## src/rtl/edge_pkg.sv

```systemverilog
// Shared types and defaults for the edge scan controller and its window.
package edge_pkg;

  // Controller FSM states
  typedef enum logic [1:0] {
    IDLE      = 2'd0,
    WAIT_LINE = 2'd1,
    SCAN      = 2'd2,
    CLOSE     = 2'd3
  } state_t;

  // Marker for "no edge in this row"
  localparam logic [7:0] NO_EDGE = 8'hFF;

  // Default geometry and detection settings
  localparam int unsigned DEF_WIDTH      = 176;
  localparam int unsigned DEF_HEIGHT     = 144;
  localparam int unsigned DEF_TAPS       = 11;
  localparam int unsigned DEF_CENTER     = 5;
  localparam int unsigned DEF_SUM_THRESH = 3;
  localparam int unsigned DEF_PIX_W      = 3;

  // Window sum width; holds 11 taps of 3-bit pixels without overflow
  localparam int unsigned SUM_W = 7;

  // Row summary payload held in the output register
  typedef struct packed {
    logic [7:0] idx;
    logic [7:0] first;
    logic [7:0] last;
    logic [7:0] cnt;
  } row_sum_t;

  // Saturating 8-bit increment
  function automatic logic [7:0] sat_inc8(input logic [7:0] v);
    return (v == 8'hFF) ? v : v + 8'd1;
  endfunction

endpackage

```

## src/rtl/edge_window.sv

```systemverilog
// TAPS-deep pixel shift register producing the window sum and raw edge flag.
// Tap 0 is the oldest pixel; new pixels enter at tap TAPS-1.
module edge_window
  import edge_pkg::*;
#(
  parameter int unsigned TAPS       = DEF_TAPS,
  parameter int unsigned CENTER     = DEF_CENTER,
  parameter int unsigned SUM_THRESH = DEF_SUM_THRESH,
  parameter int unsigned PIX_W      = DEF_PIX_W
) (
  input  logic             clk,
  input  logic             rst,
  input  logic             clear,
  input  logic             shift,
  input  logic [PIX_W-1:0] pix,
  output logic [SUM_W-1:0] sum_c,
  output logic             edge_c
);

  localparam int unsigned WIN_W = TAPS * PIX_W;

  logic [WIN_W-1:0] win;

  // Window storage: clear wins over shift
  always_ff @(posedge clk or posedge rst) begin
    if (rst) begin
      win <= '0;
    end else if (clear) begin
      win <= '0;
    end else if (shift) begin
      win <= {pix, win[WIN_W-1:PIX_W]};
    end
  end

  // Sum of all taps
  always_comb begin
    sum_c = '0;
    for (int unsigned i = 0; i < TAPS; i++) begin
      sum_c = sum_c + SUM_W'(win[i*PIX_W +: PIX_W]);
    end
  end

  // Raw edge: busy neighbourhood around a dark centre pixel
  assign edge_c = (sum_c > SUM_W'(SUM_THRESH)) &&
                  (win[CENTER*PIX_W +: PIX_W] == '0);

endmodule

```

## src/rtl/edge_scan_controller.sv

```systemverilog
// Line-by-line edge scanner: frames the pixel stream with VSYNC/HREF, runs
// each line through an edge window and publishes a per-row summary
// (first/last edge column, edge count) over a valid/ready handshake.
// Build option EDGE_DEBOUNCE_EN: a run of adjacent edge columns counts once
// and LAST_COL records the start of the last run.
module edge_scan_controller
  import edge_pkg::*;
#(
  parameter int unsigned WIDTH      = DEF_WIDTH,
  parameter int unsigned HEIGHT     = DEF_HEIGHT,
  parameter int unsigned TAPS       = DEF_TAPS,
  parameter int unsigned CENTER     = DEF_CENTER,
  parameter int unsigned SUM_THRESH = DEF_SUM_THRESH,
  parameter int unsigned PIX_W      = DEF_PIX_W
) (
  input  logic             CLK,
  input  logic             RESET,
  input  logic             VSYNC,
  input  logic             HREF,
  input  logic             PIX_VALID,
  input  logic [PIX_W-1:0] PIX,
  output logic             ROW_VALID,
  input  logic             ROW_READY,
  output logic [7:0]       ROW_IDX,
  output logic [7:0]       FIRST_COL,
  output logic [7:0]       LAST_COL,
  output logic [7:0]       EDGE_CNT,
  output logic             FRAME_DONE,
  output logic             OVERRUN
);

  localparam int unsigned COL_W  = 9;
  localparam int unsigned FILL_W = $clog2(TAPS + 1);
  localparam int unsigned LAG    = TAPS - 1 - CENTER;

  state_t state;
  state_t state_nx;

  logic              frame_start_c;
  logic              line_start_c;
  logic              line_close_c;
  logic              shift_c;

  logic [COL_W-1:0]  col;
  logic [FILL_W-1:0] fill;
  logic              eval_q;
  logic [7:0]        newest_q;
  logic [7:0]        row;

  logic [SUM_W-1:0]  win_sum;
  logic              win_edge;
  logic              hit_c;
  logic              count_c;
  logic [7:0]        edge_col_c;

  logic [7:0]        first_t;
  logic [7:0]        last_t;
  logic [7:0]        cnt_t;

  logic              out_valid;
  row_sum_t          out_sum;
  logic              overrun_q;
  logic              frame_done_q;

  // Window sum is observation-only at this level
  logic              unused_sum;
  assign unused_sum = ^win_sum;

  // FSM state register
  always_ff @(posedge CLK or posedge RESET) begin
    if (RESET) begin
      state <= IDLE;
    end else begin
      state <= state_nx;
    end
  end

  // Next state and per-cycle line controls; VSYNC restarts the frame from any state
  always_comb begin
    state_nx      = state;
    frame_start_c = VSYNC;
    line_start_c  = 1'b0;
    line_close_c  = 1'b0;
    shift_c       = 1'b0;
    if (VSYNC) begin
      state_nx = WAIT_LINE;
    end else begin
      case (state)
        IDLE: begin
          state_nx = IDLE;
        end
        WAIT_LINE: begin
          if (HREF) begin
            state_nx     = SCAN;
            line_start_c = 1'b1;
          end
        end
        SCAN: begin
          if (!HREF) begin
            state_nx = CLOSE;
          end else begin
            shift_c = PIX_VALID && (col < COL_W'(WIDTH));
          end
        end
        CLOSE: begin
          line_close_c = 1'b1;
          state_nx     = (row == 8'(HEIGHT - 1)) ? IDLE : WAIT_LINE;
        end
        default: begin
          state_nx = IDLE;
        end
      endcase
    end
  end

  edge_window #(
    .TAPS       (TAPS),
    .CENTER     (CENTER),
    .SUM_THRESH (SUM_THRESH),
    .PIX_W      (PIX_W)
  ) u_window (
    .clk    (CLK),
    .rst    (RESET),
    .clear  (line_start_c),
    .shift  (shift_c),
    .pix    (PIX),
    .sum_c  (win_sum),
    .edge_c (win_edge)
  );

  // Column/fill counters and the one-cycle evaluation pipeline behind each shift
  always_ff @(posedge CLK or posedge RESET) begin
    if (RESET) begin
      col      <= '0;
      fill     <= '0;
      eval_q   <= 1'b0;
      newest_q <= '0;
    end else if (frame_start_c || line_start_c) begin
      col    <= '0;
      fill   <= '0;
      eval_q <= 1'b0;
    end else begin
      eval_q <= shift_c;
      if (shift_c) begin
        newest_q <= 8'(col);
        col      <= col + COL_W'(1);
        if (fill < FILL_W'(TAPS)) begin
          fill <= fill + FILL_W'(1);
        end
      end
    end
  end

  // Edge qualified only once the window holds a full set of real pixels
  assign hit_c      = eval_q && (fill >= FILL_W'(TAPS)) && win_edge;
  assign edge_col_c = newest_q - 8'(LAG);

`ifdef EDGE_DEBOUNCE_EN
  logic prev_hit;

  // Previous evaluated flag, for run-start detection within a line
  always_ff @(posedge CLK or posedge RESET) begin
    if (RESET) begin
      prev_hit <= 1'b0;
    end else if (line_start_c) begin
      prev_hit <= 1'b0;
    end else if (eval_q) begin
      prev_hit <= hit_c;
    end
  end

  assign count_c = hit_c && !prev_hit;
`else
  assign count_c = hit_c;
`endif

  // Per-line edge trackers
  always_ff @(posedge CLK or posedge RESET) begin
    if (RESET) begin
      first_t <= NO_EDGE;
      last_t  <= NO_EDGE;
      cnt_t   <= '0;
    end else if (line_start_c) begin
      first_t <= NO_EDGE;
      last_t  <= NO_EDGE;
      cnt_t   <= '0;
    end else begin
      if (hit_c && (first_t == NO_EDGE)) begin
        first_t <= edge_col_c;
      end
      if (count_c) begin
        last_t <= edge_col_c;
        cnt_t  <= sat_inc8(cnt_t);
      end
    end
  end

  // Row counter within the frame
  always_ff @(posedge CLK or posedge RESET) begin
    if (RESET) begin
      row <= '0;
    end else if (frame_start_c) begin
      row <= '0;
    end else if (line_close_c) begin
      row <= row + 8'd1;
    end
  end

  // Output register, overrun flag and frame-done pulse
  always_ff @(posedge CLK or posedge RESET) begin
    if (RESET) begin
      out_valid    <= 1'b0;
      out_sum      <= '{idx: 8'd0, first: NO_EDGE, last: NO_EDGE, cnt: 8'd0};
      overrun_q    <= 1'b0;
      frame_done_q <= 1'b0;
    end else begin
      frame_done_q <= out_valid && ROW_READY && (out_sum.idx == 8'(HEIGHT - 1));
      if (line_close_c) begin
        // A summary leaving this cycle frees the slot for the new one
        if (!out_valid || ROW_READY) begin
          out_valid <= 1'b1;
          out_sum   <= '{idx: row, first: first_t, last: last_t, cnt: cnt_t};
        end else begin
          overrun_q <= 1'b1;
        end
      end else if (out_valid && ROW_READY) begin
        out_valid <= 1'b0;
      end
      if (frame_start_c) begin
        overrun_q <= 1'b0;
      end
    end
  end

  assign ROW_VALID  = out_valid;
  assign ROW_IDX    = out_sum.idx;
  assign FIRST_COL  = out_sum.first;
  assign LAST_COL   = out_sum.last;
  assign EDGE_CNT   = out_sum.cnt;
  assign FRAME_DONE = frame_done_q;
  assign OVERRUN    = overrun_q;

endmodule

```

## config.mk

```make
export PLATFORM = ihp-sg13g2
export DESIGN_NAME = edge_scan_controller
export DESIGN_NICKNAME = d
export VERILOG_FILES = /design/src/rtl/edge_pkg.sv /design/src/rtl/edge_window.sv /design/src/rtl/edge_scan_controller.sv
export SDC_FILE = /design/constraint.sdc
export NUM_CORES = 1
export LEC_CHECK = 0
export BUFFER_PORTS_ARGS = -buffer_cell sg13g2_buf_4
export CAP_MARGIN = 20
export CELL_PAD_IN_SITES_DETAIL_PLACEMENT = 0
export CELL_PAD_IN_SITES_GLOBAL_PLACEMENT = 2
export CORE_AREA = 18 18 184 187
export CTS_CLUSTER_SIZE = 5
export DETAILED_ROUTE_END_ITERATION = 6
export DIE_AREA = 0 0 202 205
export MAX_ROUTING_LAYER = Metal4
export PLACE_DENSITY_LB_ADDON = 0.1
export SLEW_MARGIN = 20
export SYNTH_ARGS = -nofsm -noshare
export SYNTH_HDL_FRONTEND = slang
export SYNTH_SLANG_ARGS = --single-unit
```

## constraint.sdc

```tcl
create_clock -name CLK -period 3.36 [get_ports CLK]
set_input_delay 0.504 -clock CLK [delete_from_list [all_inputs] [get_ports CLK]]
set_output_delay 0.504 -clock CLK [all_outputs]
set_load 0.01 [all_outputs]
```

==> results of run 1 <==
-- synth_stat cells --
cell	instances	area, um^2
sg13g2_xor2_1	17	247
sg13g2_mux2_1	26	472
sg13g2_nand4_1	23	250
sg13g2_dfrbpq_1	124	6070
sg13g2_a21oi_1	35	318
sg13g2_nand3_1	42	381
sg13g2_and3_1	5	63.5
sg13g2_a22oi_1	6	65.1
sg13g2_nor3_1	15	136
sg13g2_buf_8	2	47.2
sg13g2_buf_2	4	36.3
sg13g2_nor2b_1	4	36.3
sg13g2_nand2_1	63	457
sg13g2_nor4_1	6	65.3
sg13g2_nand2b_1	6	54.4
sg13g2_xnor2_1	23	334
sg13g2_o21ai_1	66	599
sg13g2_or3_1	2	25.4
sg13g2_nor2_1	36	261
sg13g2_and4_1	5	72.6
sg13g2_or2_1	7	63.5
sg13g2_buf_1	33	240
sg13g2_nor3_2	1	16.3
sg13g2_buf_4	2	29.0
sg13g2_buf_16	1	45.4
sg13g2_inv_1	63	343
sg13g2_and2_1	12	109
sg13g2_a21o_1	8	102
sg13g2_a221oi_1	7	102
-- through the flow --
step / util / setup slack, ns / instance area (um^2)
floorplan: - / 0.526 / 11000
global placement: 0.425 / 1.17 / 11700
detailed placement: 0.425 / 1.12 / 11700
CTS: 0.480 / 1.11 / 13200
global route: 0.480 / 0.897 / 13200
finish: 0.480 / 1.11 / 13200
-- registers in the layout, indices dropped and copies added (netlist names) --
| signal | flops |
|---|---|
| FRAME_DONE | 1 |
| ROW_VALID | 1 |
| last_t | 8 |
| OVERRUN | 1 |
| ROW_IDX | 8 |
| state | 2 |
| row | 8 |
| LAST_COL | 8 |
| cnt_t | 8 |
| EDGE_CNT | 8 |
| u_window.win | 33 |
| FIRST_COL | 8 |
| eval_q | 1 |
| first_t | 8 |
| newest_q | 8 |
| col | 9 |
| fill | 4 |
-- per-layer routing --
| layer | vias to the layer above | track usage |
|---|---|---|
| Metal5 | - | - |
| Metal1 | 2504 | - |
| Metal2 | 2064 | 0.164 |
| Metal3 | 31 | 0.0981 |
| Metal4 | 0 | 0 |
-- cells by family after synthesis --
family                    share of synthesized area
AOI/OAI and AO/OA                             0.107
xor gates and xnor gates                     0.0526
buffers and inverters                        0.0670
DFF                                           0.550
muxes                                        0.0427
and+or+nand+nor                               0.180
-- power by group --
group          internal, mW  switching, mW  total (mW)
Clock                  1.41          0.539        1.95
Sequential             2.06         0.0152        2.08
Combinational        0.0748         0.0877       0.162
-- layout make-up --
| type | count | area [um^2] | area share |
|---|---|---|---|
| Sequential cell | 124 | 6070 | 0.460 |
| Multi-Input combinational cell | 415 | 4230 | 0.320 |
| Clock buffer | 49 | 1500 | 0.114 |
| Timing Repair Buffer | 101 | 1050 | 0.0791 |
| Inverter | 63 | 343 | 0.0259 |
| Clock inverter | 4 | 21.8 | 0.00165 |
-- worst max-delay path, delay by kind of cell, from the launching register on --
kind / cells / cell delay, ns
simple gates: 5 / 0.80
xor+xnor: 3 / 0.73
flops: 1 / 0.22
buf+inv: 1 / 0.22
mux: 1 / 0.17
-- final timing paths --
check	start	end	slack, ns	cells after the start
worst max-delay path	u_window.win[3]	cnt_t[1]	1.11	10
worst min-delay path	col[8]	col[8]	0.27	2
worst max register to register	u_window.win[3]	cnt_t[1]	1.11	10
worst min register to register	col[8]	col[8]	0.27	2
max in group asynchronous	RESET	row[6]	2.15	5
min in group asynchronous	RESET	FIRST_COL[1]	0.66	3
==> out/summary.log, run 1 <==
[die] starting density of the core 0.401
[critical_path] endpoint kind of the worst setup timing path flip-flop
[layout] layout cell share with drive strength beyond 1 0.123
[clocking] number of gates resized after cts 0
[timing] worst clock skew 0.0103 ns
[clocking] total clock buffers created by CTS 49
[place] Final GP Congestion 0.605
[layout] count of fill cells added during filler insertion 1,615
[layout] number of antenna diodes 0
[detailed_routing] DRC violation count after routing 0
[clocking] clock-pin slew of the registers on the worst-case setup and hold paths 0.02 ns
[detailed_routing] DRT iter0 DRCs 173
[critical_path] kind of critical path reg -> reg
[critical_path] cell type of the slowest stage on the worst timing path sg13g2_nand4_1
[detailed_routing] Metal4 Wirelength 183 um
[detailed_routing] Wirelength per Cell 25.0 um
[min_path] path class of the lowest-slack min-delay path reg -> reg
[synthesis] post-synthesis register bit count 124
[clocking] TritonCTS clock tree built
[clocking] worst-case clock buffer depth 3
[detailed_routing] amount of wire on Metal3 after detailed routing 8180 um
[die] Core Area 27,500 um^2
[job] Maximum Capacitance Violations 0
[pwr] total chip power 4.19 mW
[clocking] number of buffers added to fix hold violations after cts 0
[timing] minimum clock period after layout 2.25 ns
[timing] max-fanout violation count 1
[detailed_routing] Vias/cell 6.08
[layout] leading cell type in the layout, fill and taps excluded sg13g2_dfrbpq_1
[die] total die area 41,400 um^2
[synthesis] library cells used by synthesis 29
[run_status] outcome finished, violations left
[die] tapcells inserted 0
[timing] slew at the pin closest to its max-slew limit 0.356 ns
[layout] NumNets Final 763
[clocking] TritonCTS Sinks 124
[clocking] root buffer selected by CTS sg13g2_buf_8
[die] io pins 44
[die] DIE HEIGHT 205 um
[timing] setup repair after global routing missed its margin no
[synthesis] nets in the synthesized netlist 653
[clocking] H-tree depth reported by CTS 5
[layout] synthesis-to-finish area growth 19.7%
[detailed_routing] final wirelength 18,900 um
[timing] max_slew headroom 0.858
[critical_path] required time of the critical path 3.61 ns
[synthesis] total standard cell area after synthesis 11,000 um^2
[critical_path] Most Frequent Cell on Critical Path sg13g2_nand4_1
[critical_path] type of element launching the critical path flip-flop
[global_route] initial antenna violation count 0
[critical_path] critical-path maximum fanout 8
[detailed_routing] total number of vias 4,599
[critical_path] maximum single-stage delay on the critical path 0.34 ns
[detailed_routing] count of TritonRoute iterations in the first routing pass 4
[die] floorplan die width 202 um
[critical_path] ordered list of cells on the worst path xor2_1, xnor2_1, xor2_1, nand2b_1, nand4_1, nor3_2, nand4_1, buf_1, nand4_1, mux2_1
[layout] number of standard cells in the layout, taps in and fillers out 756
[place] number of port buffers 43
[synthesis] number of warnings issued by yosys 1
[timing] Slew Viols, Final 0
[timing] final setup violation count 0
[synthesis] per-instance average area after synthesis 17.1 um^2
[run_status] violated checks fanout limit
[global_route] wire length of the first global-routing pass 31,000 um
[timing] worst hold margin 0.269 ns
[die] FP Rows 44
[layout] highest-count cells in the layout ignoring fill and taps 124 x sg13g2_dfrbpq_1, 67 x sg13g2_inv_1, 66 x sg13g2_o21ai_1
[synthesis] post-synthesis instance total 644
[detailed_routing] remaining antenna violation count after routing 0
[pwr] reported leakage power 975 nW
[pwr] Max IR drop VDD 5110 uV
[place] number of placed cells counting well taps 703
[timing] ratio of final minimum period to clock period 0.671
[timing] aggregate negative setup slack 0 ns
[global_route] largest net degree at the start of global routing 17
[detailed_routing] highest metal layer with signal wires Metal4
[global_route] global route total overflow 0
[place] Detail Placement HPWL 14,100 um
[timing] final number of hold-violating endpoints 0
[synthesis] sequential cell area fraction in the yosys report 0.550
[global_route] total routing usage reported by global routing 0.0884
[global_route] vias in the first global route 4,874
[critical_path] arrival time of the worst setup path 2.50 ns
[detailed_routing] wire length on Metal2 10,500 um
[clocking] Post-CTS Setup Repair Bufs 0
[clocking] latest clock arrival within the worst-skew pair 0.37 ns
[timing] fmax 0.444 GHz
[pwr] power density relative to cell area 317 nW/um^2
(Power assumes the default switching activity.)
==> inputs of run 2 (changes only) <==
Settings changed: ABC_AREA set to 1, CORE_AREA 18 18 184 187 to 18 18 194 197, DIE_AREA 0 0 202 205 to 0 0 212 215.
Clock period 3.36 ns to 2 ns, I/O delays scaled along.
==> run 2 against run 1 <==
The run still ends with fanout limit unresolved. Cell count is 13% higher. Worst setup slack worse by 0.95 ns. Sequential share of layout area is 0.48 points lower. Combinational power grew to 3.6 times the previous value. Critical endpoint is now cnt_t[6].
==> out/summary.log, run 2 <==
[clocking] root buffer selected by CTS sg13g2_buf_8 [unchanged]
[die] DIE HEIGHT 215 um [was 205 um]
[global_route] total routing usage reported by global routing 0.0838 [was 0.0884]
[die] total die area 45,600 um^2 [was 41,400 um^2]
[synthesis] post-synthesis instance total 719 [was 644]
[die] io pins 44 [unchanged]
[timing] ratio of final minimum period to clock period 0.922 [was 0.671]
[synthesis] share of Yosys cell area claimed by the top area cell type 0.552 [was 0.550]
[clocking] number of buffers added to fix hold violations after cts 0 [unchanged]
[synthesis] cell accounting for the most synthesized area sg13g2_dfrbpq_1 [unchanged]
[layout] highest-count cells in the layout ignoring fill and taps 140 x sg13g2_nand2_1, 120 x sg13g2_dfrbpq_1, 106 x sg13g2_inv_1 [was 124 x sg13g2_dfrbpq_1, 67 x sg13g2_inv_1, 66 x sg13g2_o21ai_1]
[pwr] combinational fraction of design power 0.077 [was 0.039]
[critical_path] ordered list of cells on the worst path nand2_2, o21ai_1, xnor2_1, nand3_1, nor2_1, nand2_1, nor2_1, nand3_1, nor2b_1, nand3_1, nor2_2, nand2_2, nand2_2, nand2_2, nand2_2, nand2_2, nand2_2 [was xor2_1, xnor2_1, xor2_1, nand2b_1, nand4_1, nor3_2, nand4_1, buf_1, nand4_1, mux2_1]
[clocking] clock-pin slew of the registers on the worst-case setup and hold paths 0.03 ns [was 0.02 ns]
[synthesis] primary flip-flop cell chosen by synthesis mapping sg13g2_dfrbpq_1 [unchanged]
[layout] NumNets Final 861 [was 763]
[place] number of port buffers 43 [unchanged]
[pwr] power density relative to cell area 575 nW/um^2 [was 317 nW/um^2]
[timing] final number of hold-violating endpoints 0 [unchanged]
[layout] count of fill cells added during filler insertion 1,943 [was 1,615]
[pwr] Max IR drop VDD 9160 uV [was 5110 uV]
[timing] fmax 0.542 GHz [was 0.444 GHz]
[synthesis] total standard cell area after synthesis 11,000 um^2 [about the same]
[synthesis] number of warnings issued by yosys 1 [unchanged]
[critical_path] arrival time of the worst setup path 2.09 ns [was 2.50 ns]
[synthesis] post-synthesis register bit count 124 [unchanged]
[synthesis] nets in the synthesized netlist 728 [was 653]
[place] Detail Placement HPWL 14,900 um [was 14,100 um]
[synthesis] library cells used by synthesis 30 [was 29]
[detailed_routing] DRC violation count after routing 0 [unchanged]
[place] Final GP Congestion 0.553 [was 0.605]
[pwr] Internal 6.38 mW [was 3.55 mW]
[pwr] reported leakage power 1190 nW [was 975 nW]
[pwr] Switch Pwr 1.31 mW [was 0.642 mW]
[critical_path] critical-path maximum fanout 7 [was 8]
[run_status] outcome finished, violations left [unchanged]
[pwr] switching portion of total power 0.171 [was 0.153]
[die] FP Rows 47 [was 44]
[detailed_routing] DRT iter0 DRCs 169 [was 173]
[timing] minimum clock period after layout 1.84 ns [was 2.25 ns]
[global_route] largest net degree at the start of global routing 17 [unchanged]
[global_route] initial antenna violation count 0 [unchanged]
[synthesis] most used standard cells in the synthesized netlist 148 x sg13g2_nand2_1, 124 x sg13g2_dfrbpq_1, 103 x sg13g2_inv_1 [was 124 x sg13g2_dfrbpq_1, 66 x sg13g2_o21ai_1, 63 x sg13g2_inv_1, 63 x sg13g2_nand2_1, 42 x sg13g2_nand3_1]
[critical_path] type of element launching the critical path flip-flop [unchanged]
[clocking] total clock buffers created by CTS 49 [unchanged]
[detailed_routing] highest metal layer with signal wires Metal4 [unchanged]
[layout] final core utilization 0.428 [was 0.480]
[critical_path] maximum single-stage delay on the critical path 0.21 ns [was 0.34 ns]
[layout] layout cell share with drive strength beyond 1 0.164 [was 0.123]
[critical_path] Most Frequent Cell on Critical Path sg13g2_nand2_2 [was sg13g2_nand4_1]
[detailed_routing] wire length on Metal2 10,800 um [was 10,500 um]
[layout] leading cell type in the layout, fill and taps excluded sg13g2_nand2_1 [was sg13g2_dfrbpq_1]
[clocking] TritonCTS Sinks 124 [unchanged]
[layout] register bank with the most flops u_window.win [unchanged]
[timing] slew at the pin closest to its max-slew limit 0.334 ns [was 0.356 ns]
[critical_path] cell type of the slowest stage on the worst timing path sg13g2_dfrbpq_2 [was sg13g2_nand4_1]
[timing] max_slew headroom 0.867 [was 0.858]
[global_route] global route total overflow 0 [unchanged]
[global_route] wire length of the first global-routing pass 31,600 um [was 31,000 um]
[clocking] worst-case clock buffer depth 3 [unchanged]
[clocking] latest clock arrival within the worst-skew pair 0.37 ns [about the same]
[critical_path] required time of the critical path 2.25 ns [was 3.61 ns]
[detailed_routing] Metal4 Wirelength 126 um [was 183 um]
[job] Maximum Capacitance Violations 0 [unchanged]
[synthesis] top-count cell post-synth sg13g2_nand2_1 [was sg13g2_dfrbpq_1]
[detailed_routing] final wirelength 19,700 um [was 18,900 um]
[pwr] sequential share of power 0.495 [was 0.496]
[min_path] path class of the lowest-slack min-delay path in -> reg [was reg -> reg]
[timing] max-fanout violation count 1 [unchanged]
[timing] final setup violation count 0 [unchanged]
[layout] number of antenna diodes 0 [unchanged]
[critical_path] endpoint kind of the worst setup timing path flip-flop [unchanged]
[detailed_routing] remaining antenna violation count after routing 0 [unchanged]
[timing] worst clock skew 0.00370 ns [was 0.0103 ns]
[detailed_routing] Vias/cell 5.61 [was 6.08]
[clocking] H-tree depth reported by CTS 5 [unchanged]
[pwr] Clock power frac 0.428 [was 0.465]
[synthesis] sequential cell area fraction in the yosys report 0.552 [was 0.550]
[die] starting density of the core 0.353 [was 0.401]
[timing] Slew Viols, Final 0 [unchanged]
[run_status] violated checks fanout limit [unchanged]
[timing] setup repair after global routing missed its margin yes [was no]
[die] tapcells inserted 0 [unchanged]
[detailed_routing] amount of wire on Metal3 after detailed routing 8770 um [was 8180 um]
[layout] synthesis-to-finish area growth 21.5% [was 19.7%]
[synthesis] cells taking the most area after synthesis sg13g2_dfrbpq_1 55%, sg13g2_nand2_1 9.8%, sg13g2_o21ai_1 6.8%, sg13g2_inv_1 5.1%, sg13g2_nand3_1 4.4% [was sg13g2_dfrbpq_1 55%, sg13g2_o21ai_1 5.4%, sg13g2_mux2_1 4.3%, sg13g2_nand2_1 4.1%, sg13g2_nand3_1 3.5%]
[critical_path] kind of critical path reg -> reg [unchanged]
[global_route] vias in the first global route 5,120 [was 4,874]
[layout] Largest register FFs 33 [unchanged]
[die] Core Area 31,200 um^2 [was 27,500 um^2]
[die] floorplan die width 212 um [was 202 um]
[clocking] TritonCTS clock tree built [unchanged]
[layout] largest registers in the final layout u_window.win x33, col x9 [unchanged]
[timing] aggregate negative setup slack 0 ns [unchanged]
[detailed_routing] Wirelength per Cell 23.1 um [was 25.0 um]
[detailed_routing] count of TritonRoute iterations in the first routing pass 4 [unchanged]
[synthesis] per-instance average area after synthesis 15.3 um^2 [was 17.1 um^2]
[detailed_routing] total number of vias 4,794 [was 4,599]
[run 2: final cells by class]
cell class | count | area, um^2 | area share
clock buffers | 49 | 1500 | 0.112
clock inverters | 4 | 21.8 | 0.00163
inverters | 105 | 577 | 0.0431
multi-input cells | 463 | 4060 | 0.304
flip-flops and latches | 124 | 6080 | 0.455
repair buffers | 109 | 1130 | 0.0842
[run 2: worst max-delay path, delay by kind of cell (launching register included)]
kind / cells / cell delay, ns
xor gates and xnor gates: 1 / 0.14
DFF: 1 / 0.21
and+or+nand+nor: 15 / 1.17
AOI/OAI and AO/OA: 1 / 0.21
[run 2: cells by family (layout without fill, tap and decap cells)]
| logic type | Yosys count | after routing | synth area share |
|---|---|---|---|
| compound gates | 99 | 99 | 0.0829 |
| xor+xnor | 8 | 8 | 0.0106 |
| buf+inv | 132 | 267 | 0.0816 |
| flops | 124 | 124 | 0.552 |
| mux | 8 | 8 | 0.0132 |
| simple gates | 348 | 348 | 0.260 |
[run 2: layer usage]
layer / track usage / up-vias
Metal5: - / -
Metal4: 0 / 0
Metal3: 0.0982 / 36
Metal1: - / 2654
Metal2: 0.149 / 2104
[run 2: final timing paths]
kind / slack [ns] / cells past startpoint / end / startpoint
min reg2reg: 0.28 / 1 / col[8] / col[8]
max reg2reg: 0.16 / 17 / cnt_t[6] / u_window.win[3]
min in group asynchronous: 0.38 / 3 / row[6] / RESET
max: 0.16 / 17 / cnt_t[6] / u_window.win[3]
max in group asynchronous: 1.16 / 5 / FIRST_COL[7] / RESET
min: 0.11 / 3 / u_window.win[32] / PIX[2]
[run 2: power groups by stage]
| stage | clock network (mW) | logic, mW | registers, mW |
|---|---|---|---|
| finish | 3.29 | 0.590 | 3.81 |
| global placement | 0 | 0.591 | 3.83 |
| CTS | 3.35 | 0.595 | 3.81 |
| global route | 3.48 | 0.673 | 3.83 |
| floorplan | 0 | 0.297 | 3.83 |
| detailed placement | 0 | 0.590 | 3.83 |
[run 2: what timing repair did]
item	in CTS	in global routing
resized for setup	0	17
setup buffers	0	6
hold endpoints to repair	0	0
setup endpoints to repair	0	22
[run 2: metrics by stage]
step | instances | hold WS (ns) | setup slack, ns | power (mW) | instance area [um^2]
final | 854 | 0.112 | 0.156 | 7.69 | 13400
after global routing | 854 | 0.0879 | -0.0486 | 7.98 | 13400
after CTS | 849 | 0.0945 | 0.0319 | 7.75 | 13300
after detailed placement | 796 | 0.273 | 0.0459 | 4.42 | 11800
after floorplan | 719 | 0.258 | 0.405 | 4.12 | 11000
after global placement | 796 | 0.274 | 0.0683 | 4.42 | 11800
==> inputs of run 3 (changes only) <==
Settings changed: CORE_AREA 18 18 194 197 to 18 18 185 188, DIE_AREA 0 0 212 215 to 0 0 203 206.
Clock period 2 ns to 2.1 ns, I/O delays scaled along.
==> run 3 against run 2 <==
Highest routed layer unchanged. Maximum frequency down 0.11%. The flow still finishes with violations (fanout limit). Cell count down 1.4%. Core utilization up 4.9 points. Largest cell class unchanged.
==> out/summary.log, run 3 (synthesis results as in run 2) <==
[timing] worst hold margin 0.124 ns [was 0.112 ns]
[clocking] TritonCTS clock tree built [unchanged]
[timing] aggregate negative setup slack 0 ns [unchanged]
[global_route] wire length of the first global-routing pass 30,600 um [was 31,600 um]
[pwr] power density relative to cell area 552 nW/um^2 [was 575 nW/um^2]
[global_route] total routing usage reported by global routing 0.0881 [was 0.0838]
[die] floorplan die width 203 um [was 212 um]
[layout] synthesis-to-finish area growth 20.2% [was 21.5%]
[detailed_routing] wire length on Metal2 10,100 um [was 10,800 um]
[global_route] initial antenna violation count 0 [unchanged]
[timing] slew at the pin closest to its max-slew limit 0.334 ns [about the same]
[layout] number of standard cells in the layout, taps in and fillers out 842 [was 854]
[detailed_routing] highest metal layer with signal wires Metal4 [unchanged]
[clocking] number of buffers added to fix hold violations after cts 0 [unchanged]
[detailed_routing] total number of vias 4,759 [was 4,794]
[die] tapcells inserted 0 [unchanged]
[die] starting density of the core 0.397 [was 0.353]
[pwr] Max IR drop VDD 9400 uV [was 9160 uV]
[clocking] Post-CTS Setup Repair Bufs 0 [unchanged]
[die] io pins 44 [unchanged]
[pwr] reported leakage power 981 nW [was 1190 nW]
[layout] Largest register FFs 33 [unchanged]
[global_route] global route total overflow 0 [unchanged]
[layout] area used by multi-input combinational logic 4030 um^2 [was 4060 um^2]
[detailed_routing] amount of wire on Metal3 after detailed routing 8860 um [was 8770 um]
[critical_path] endpoint kind of the worst setup timing path flip-flop [unchanged]
[clocking] root buffer selected by CTS sg13g2_buf_8 [unchanged]
[detailed_routing] final wirelength 19,100 um [was 19,700 um]
[critical_path] Buf/Inv on CP 1 [was 0]
[timing] minimum clock period after layout 1.85 ns [was 1.84 ns]
[layout] register bank with the most flops u_window.win [unchanged]
[layout] NumNets Final 849 [was 861]
[critical_path] critical-path maximum fanout 8 [was 7]
[clocking] H-tree depth reported by CTS 5 [unchanged]
[global_route] vias in the first global route 5,010 [was 5,120]
[die] DIE HEIGHT 206 um [was 215 um]
[clocking] clock-pin slew of the registers on the worst-case setup and hold paths 0.02 ns [was 0.03 ns]
[detailed_routing] Metal4 Wirelength 79 um [was 126 um]
[timing] max-fanout violation count 1 [unchanged]
[timing] ratio of final minimum period to clock period 0.879 [was 0.922]
[critical_path] ordered list of cells on the worst path nand2_2, nand3_1, nand3_1, nand3_1, nand3_1, and2_1, nand2_2, nor2b_2, nand2_1, nand2_2, nand2_2, nand2_2, nand2_2, buf_1, nand3_1, nand2_1 [was nand2_2, o21ai_1, xnor2_1, nand3_1, nor2_1, nand2_1, nor2_1, nand3_1, nor2b_1, nand3_1, nor2_2, nand2_2, nand2_2, nand2_2, nand2_2, nand2_2, nand2_2]
[die] total die area 41,800 um^2 [was 45,600 um^2]
[place] Detail Placement HPWL 14,600 um [was 14,900 um]
[timing] Slew Viols, Final 0 [unchanged]
[place] worst setup slack before clock tree synthesis 0.232 ns [was 0.0459 ns]
[critical_path] Most Frequent Cell on Critical Path sg13g2_nand2_2 [unchanged]
[layout] area taken by flip-flops and latches 6070 um^2 [was 6080 um^2]
[run_status] outcome finished, violations left [unchanged]
[timing] setup repair after global routing missed its margin no [was yes]
[clocking] latest clock arrival within the worst-skew pair 0.37 ns [about the same]
[detailed_routing] remaining antenna violation count after routing 0 [unchanged]
[min_path] path class of the lowest-slack min-delay path in -> reg [unchanged]
[layout] layout cell share with drive strength beyond 1 0.145 [was 0.164]
[layout] leading cell type in the layout, fill and taps excluded sg13g2_nand2_1 [unchanged]
[layout] highest-count cells in the layout ignoring fill and taps 148 x sg13g2_nand2_1, 124 x sg13g2_dfrbpq_1, 106 x sg13g2_inv_1 [was 140 x sg13g2_nand2_1, 120 x sg13g2_dfrbpq_1, 106 x sg13g2_inv_1]
[clocking] worst-case clock buffer depth 3 [unchanged]
[clocking] number of gates resized after cts 0 [unchanged]
[critical_path] type of element launching the critical path flip-flop [unchanged]
[clocking] total clock buffers created by CTS 49 [unchanged]
[critical_path] maximum single-stage delay on the critical path 0.22 ns [was 0.21 ns]
[layout] number of antenna diodes 0 [unchanged]
[place] number of placed cells counting well taps 789 [was 796]
[detailed_routing] DRC violation count after routing 0 [unchanged]
[timing] final setup violation count 0 [unchanged]
[critical_path] required time of the critical path 2.35 ns [was 2.25 ns]
[die] Core Area 27,700 um^2 [was 31,200 um^2]
[layout] count of fill cells added during filler insertion 1,649 [was 1,943]
[detailed_routing] count of TritonRoute iterations in the first routing pass 4 [unchanged]
[critical_path] arrival time of the worst setup path 2.09 ns [about the same]
[place] Final GP Congestion 0.596 [was 0.553]
[job] Maximum Capacitance Violations 0 [unchanged]
[run_status] violated checks fanout limit [unchanged]
[critical_path] cell type of the slowest stage on the worst timing path sg13g2_dfrbpq_1 [was sg13g2_dfrbpq_2]
[clocking] TritonCTS Sinks 124 [unchanged]
[timing] min setup slack post-route 0.253 ns [was 0.156 ns]
[die] FP Rows 44 [was 47]
[detailed_routing] Vias/cell 5.65 [was 5.61]
[layout] largest registers in the final layout u_window.win x33, col x9 [unchanged]
[detailed_routing] Wirelength per Cell 22.6 um [was 23.1 um]
[critical_path] family with the most delay on the worst path simple AND/OR/NAND/NOR gates [unchanged]
[critical_path] kind of critical path reg -> reg [unchanged]
[timing] max_slew headroom 0.867 [about the same]
[timing] worst clock skew 0.00631 ns [was 0.00370 ns]
[global_route] largest net degree at the start of global routing 17 [unchanged]
[place] number of port buffers 43 [unchanged]
[timing] final number of hold-violating endpoints 0 [unchanged]
[detailed_routing] DRT iter0 DRCs 147 [was 169]
[timing] fmax 0.542 GHz [about the same]
[run 3: changes by cell type in the layout (fill, tap and decap cells not counted)]
cell / previous run / this run
sg13g2_buf_1: 59 / 53
sg13g2_nand2_2: 25 / 17
sg13g2_dfrbpq_2: 4 / 0
sg13g2_nand2_1: 140 / 148
sg13g2_dfrbpq_1: 120 / 124
sg13g2_buf_4: 45 / 43
sg13g2_buf_2: 5 / 1
[run 3: final timing paths]
path / depth (start not counted) / from / slack, ns / endpoint
max reg2reg: 16 / u_window.win[0] / 0.25 / first_t[1]
max in group asynchronous: 4 / RESET / 1.32 / fill[1]
min in group asynchronous: 2 / RESET / 0.22 / col[3]
max: 16 / u_window.win[0] / 0.25 / first_t[1]
min reg2reg: 1 / col[8] / 0.27 / col[8]
min: 3 / PIX[1] / 0.12 / u_window.win[31]
[run 3: report_power, final]
group          internal (mW)  switching [mW]
clock                   2.26           0.876
sequential              3.53          0.0947
combinational          0.274           0.276
[run 3: tightest hold or removal path, stage by stage]
cell and delay (ns):
sg13g2_buf_4 0.06, sg13g2_nand2_1 0.03, sg13g2_o21ai_1 0.04
[run 3: cell type report]
class / count / area share
clock buffer: 49 / 0.114
clock inverter: 4 / 0.00165
inverter: 105 / 0.0436
multi-input combinational: 463 / 0.305
sequential: 124 / 0.459
timing repair buffer: 97 / 0.0769
[run 3: routing by layer]
| layer | up-vias | GRT usage |
|---|---|---|
| Metal1 | 2631 | - |
| Metal2 | 2110 | 0.152 |
| Metal3 | 18 | 0.106 |
| Metal4 | 0 | 0 |
| Metal5 | - | - |
[run 3: stage by stage]
stage | total power [mW] | instance area (um^2) | utilization
2_1_floorplan | 3.93 | 11000 | -
3_3_place_gp | 4.20 | 11700 | 0.422
3_5_place_dp | 4.21 | 11700 | 0.422
4_1_cts | 7.38 | 13200 | 0.478
5_1_grt | 7.56 | 13200 | 0.478
6_report | 7.31 | 13200 | 0.478
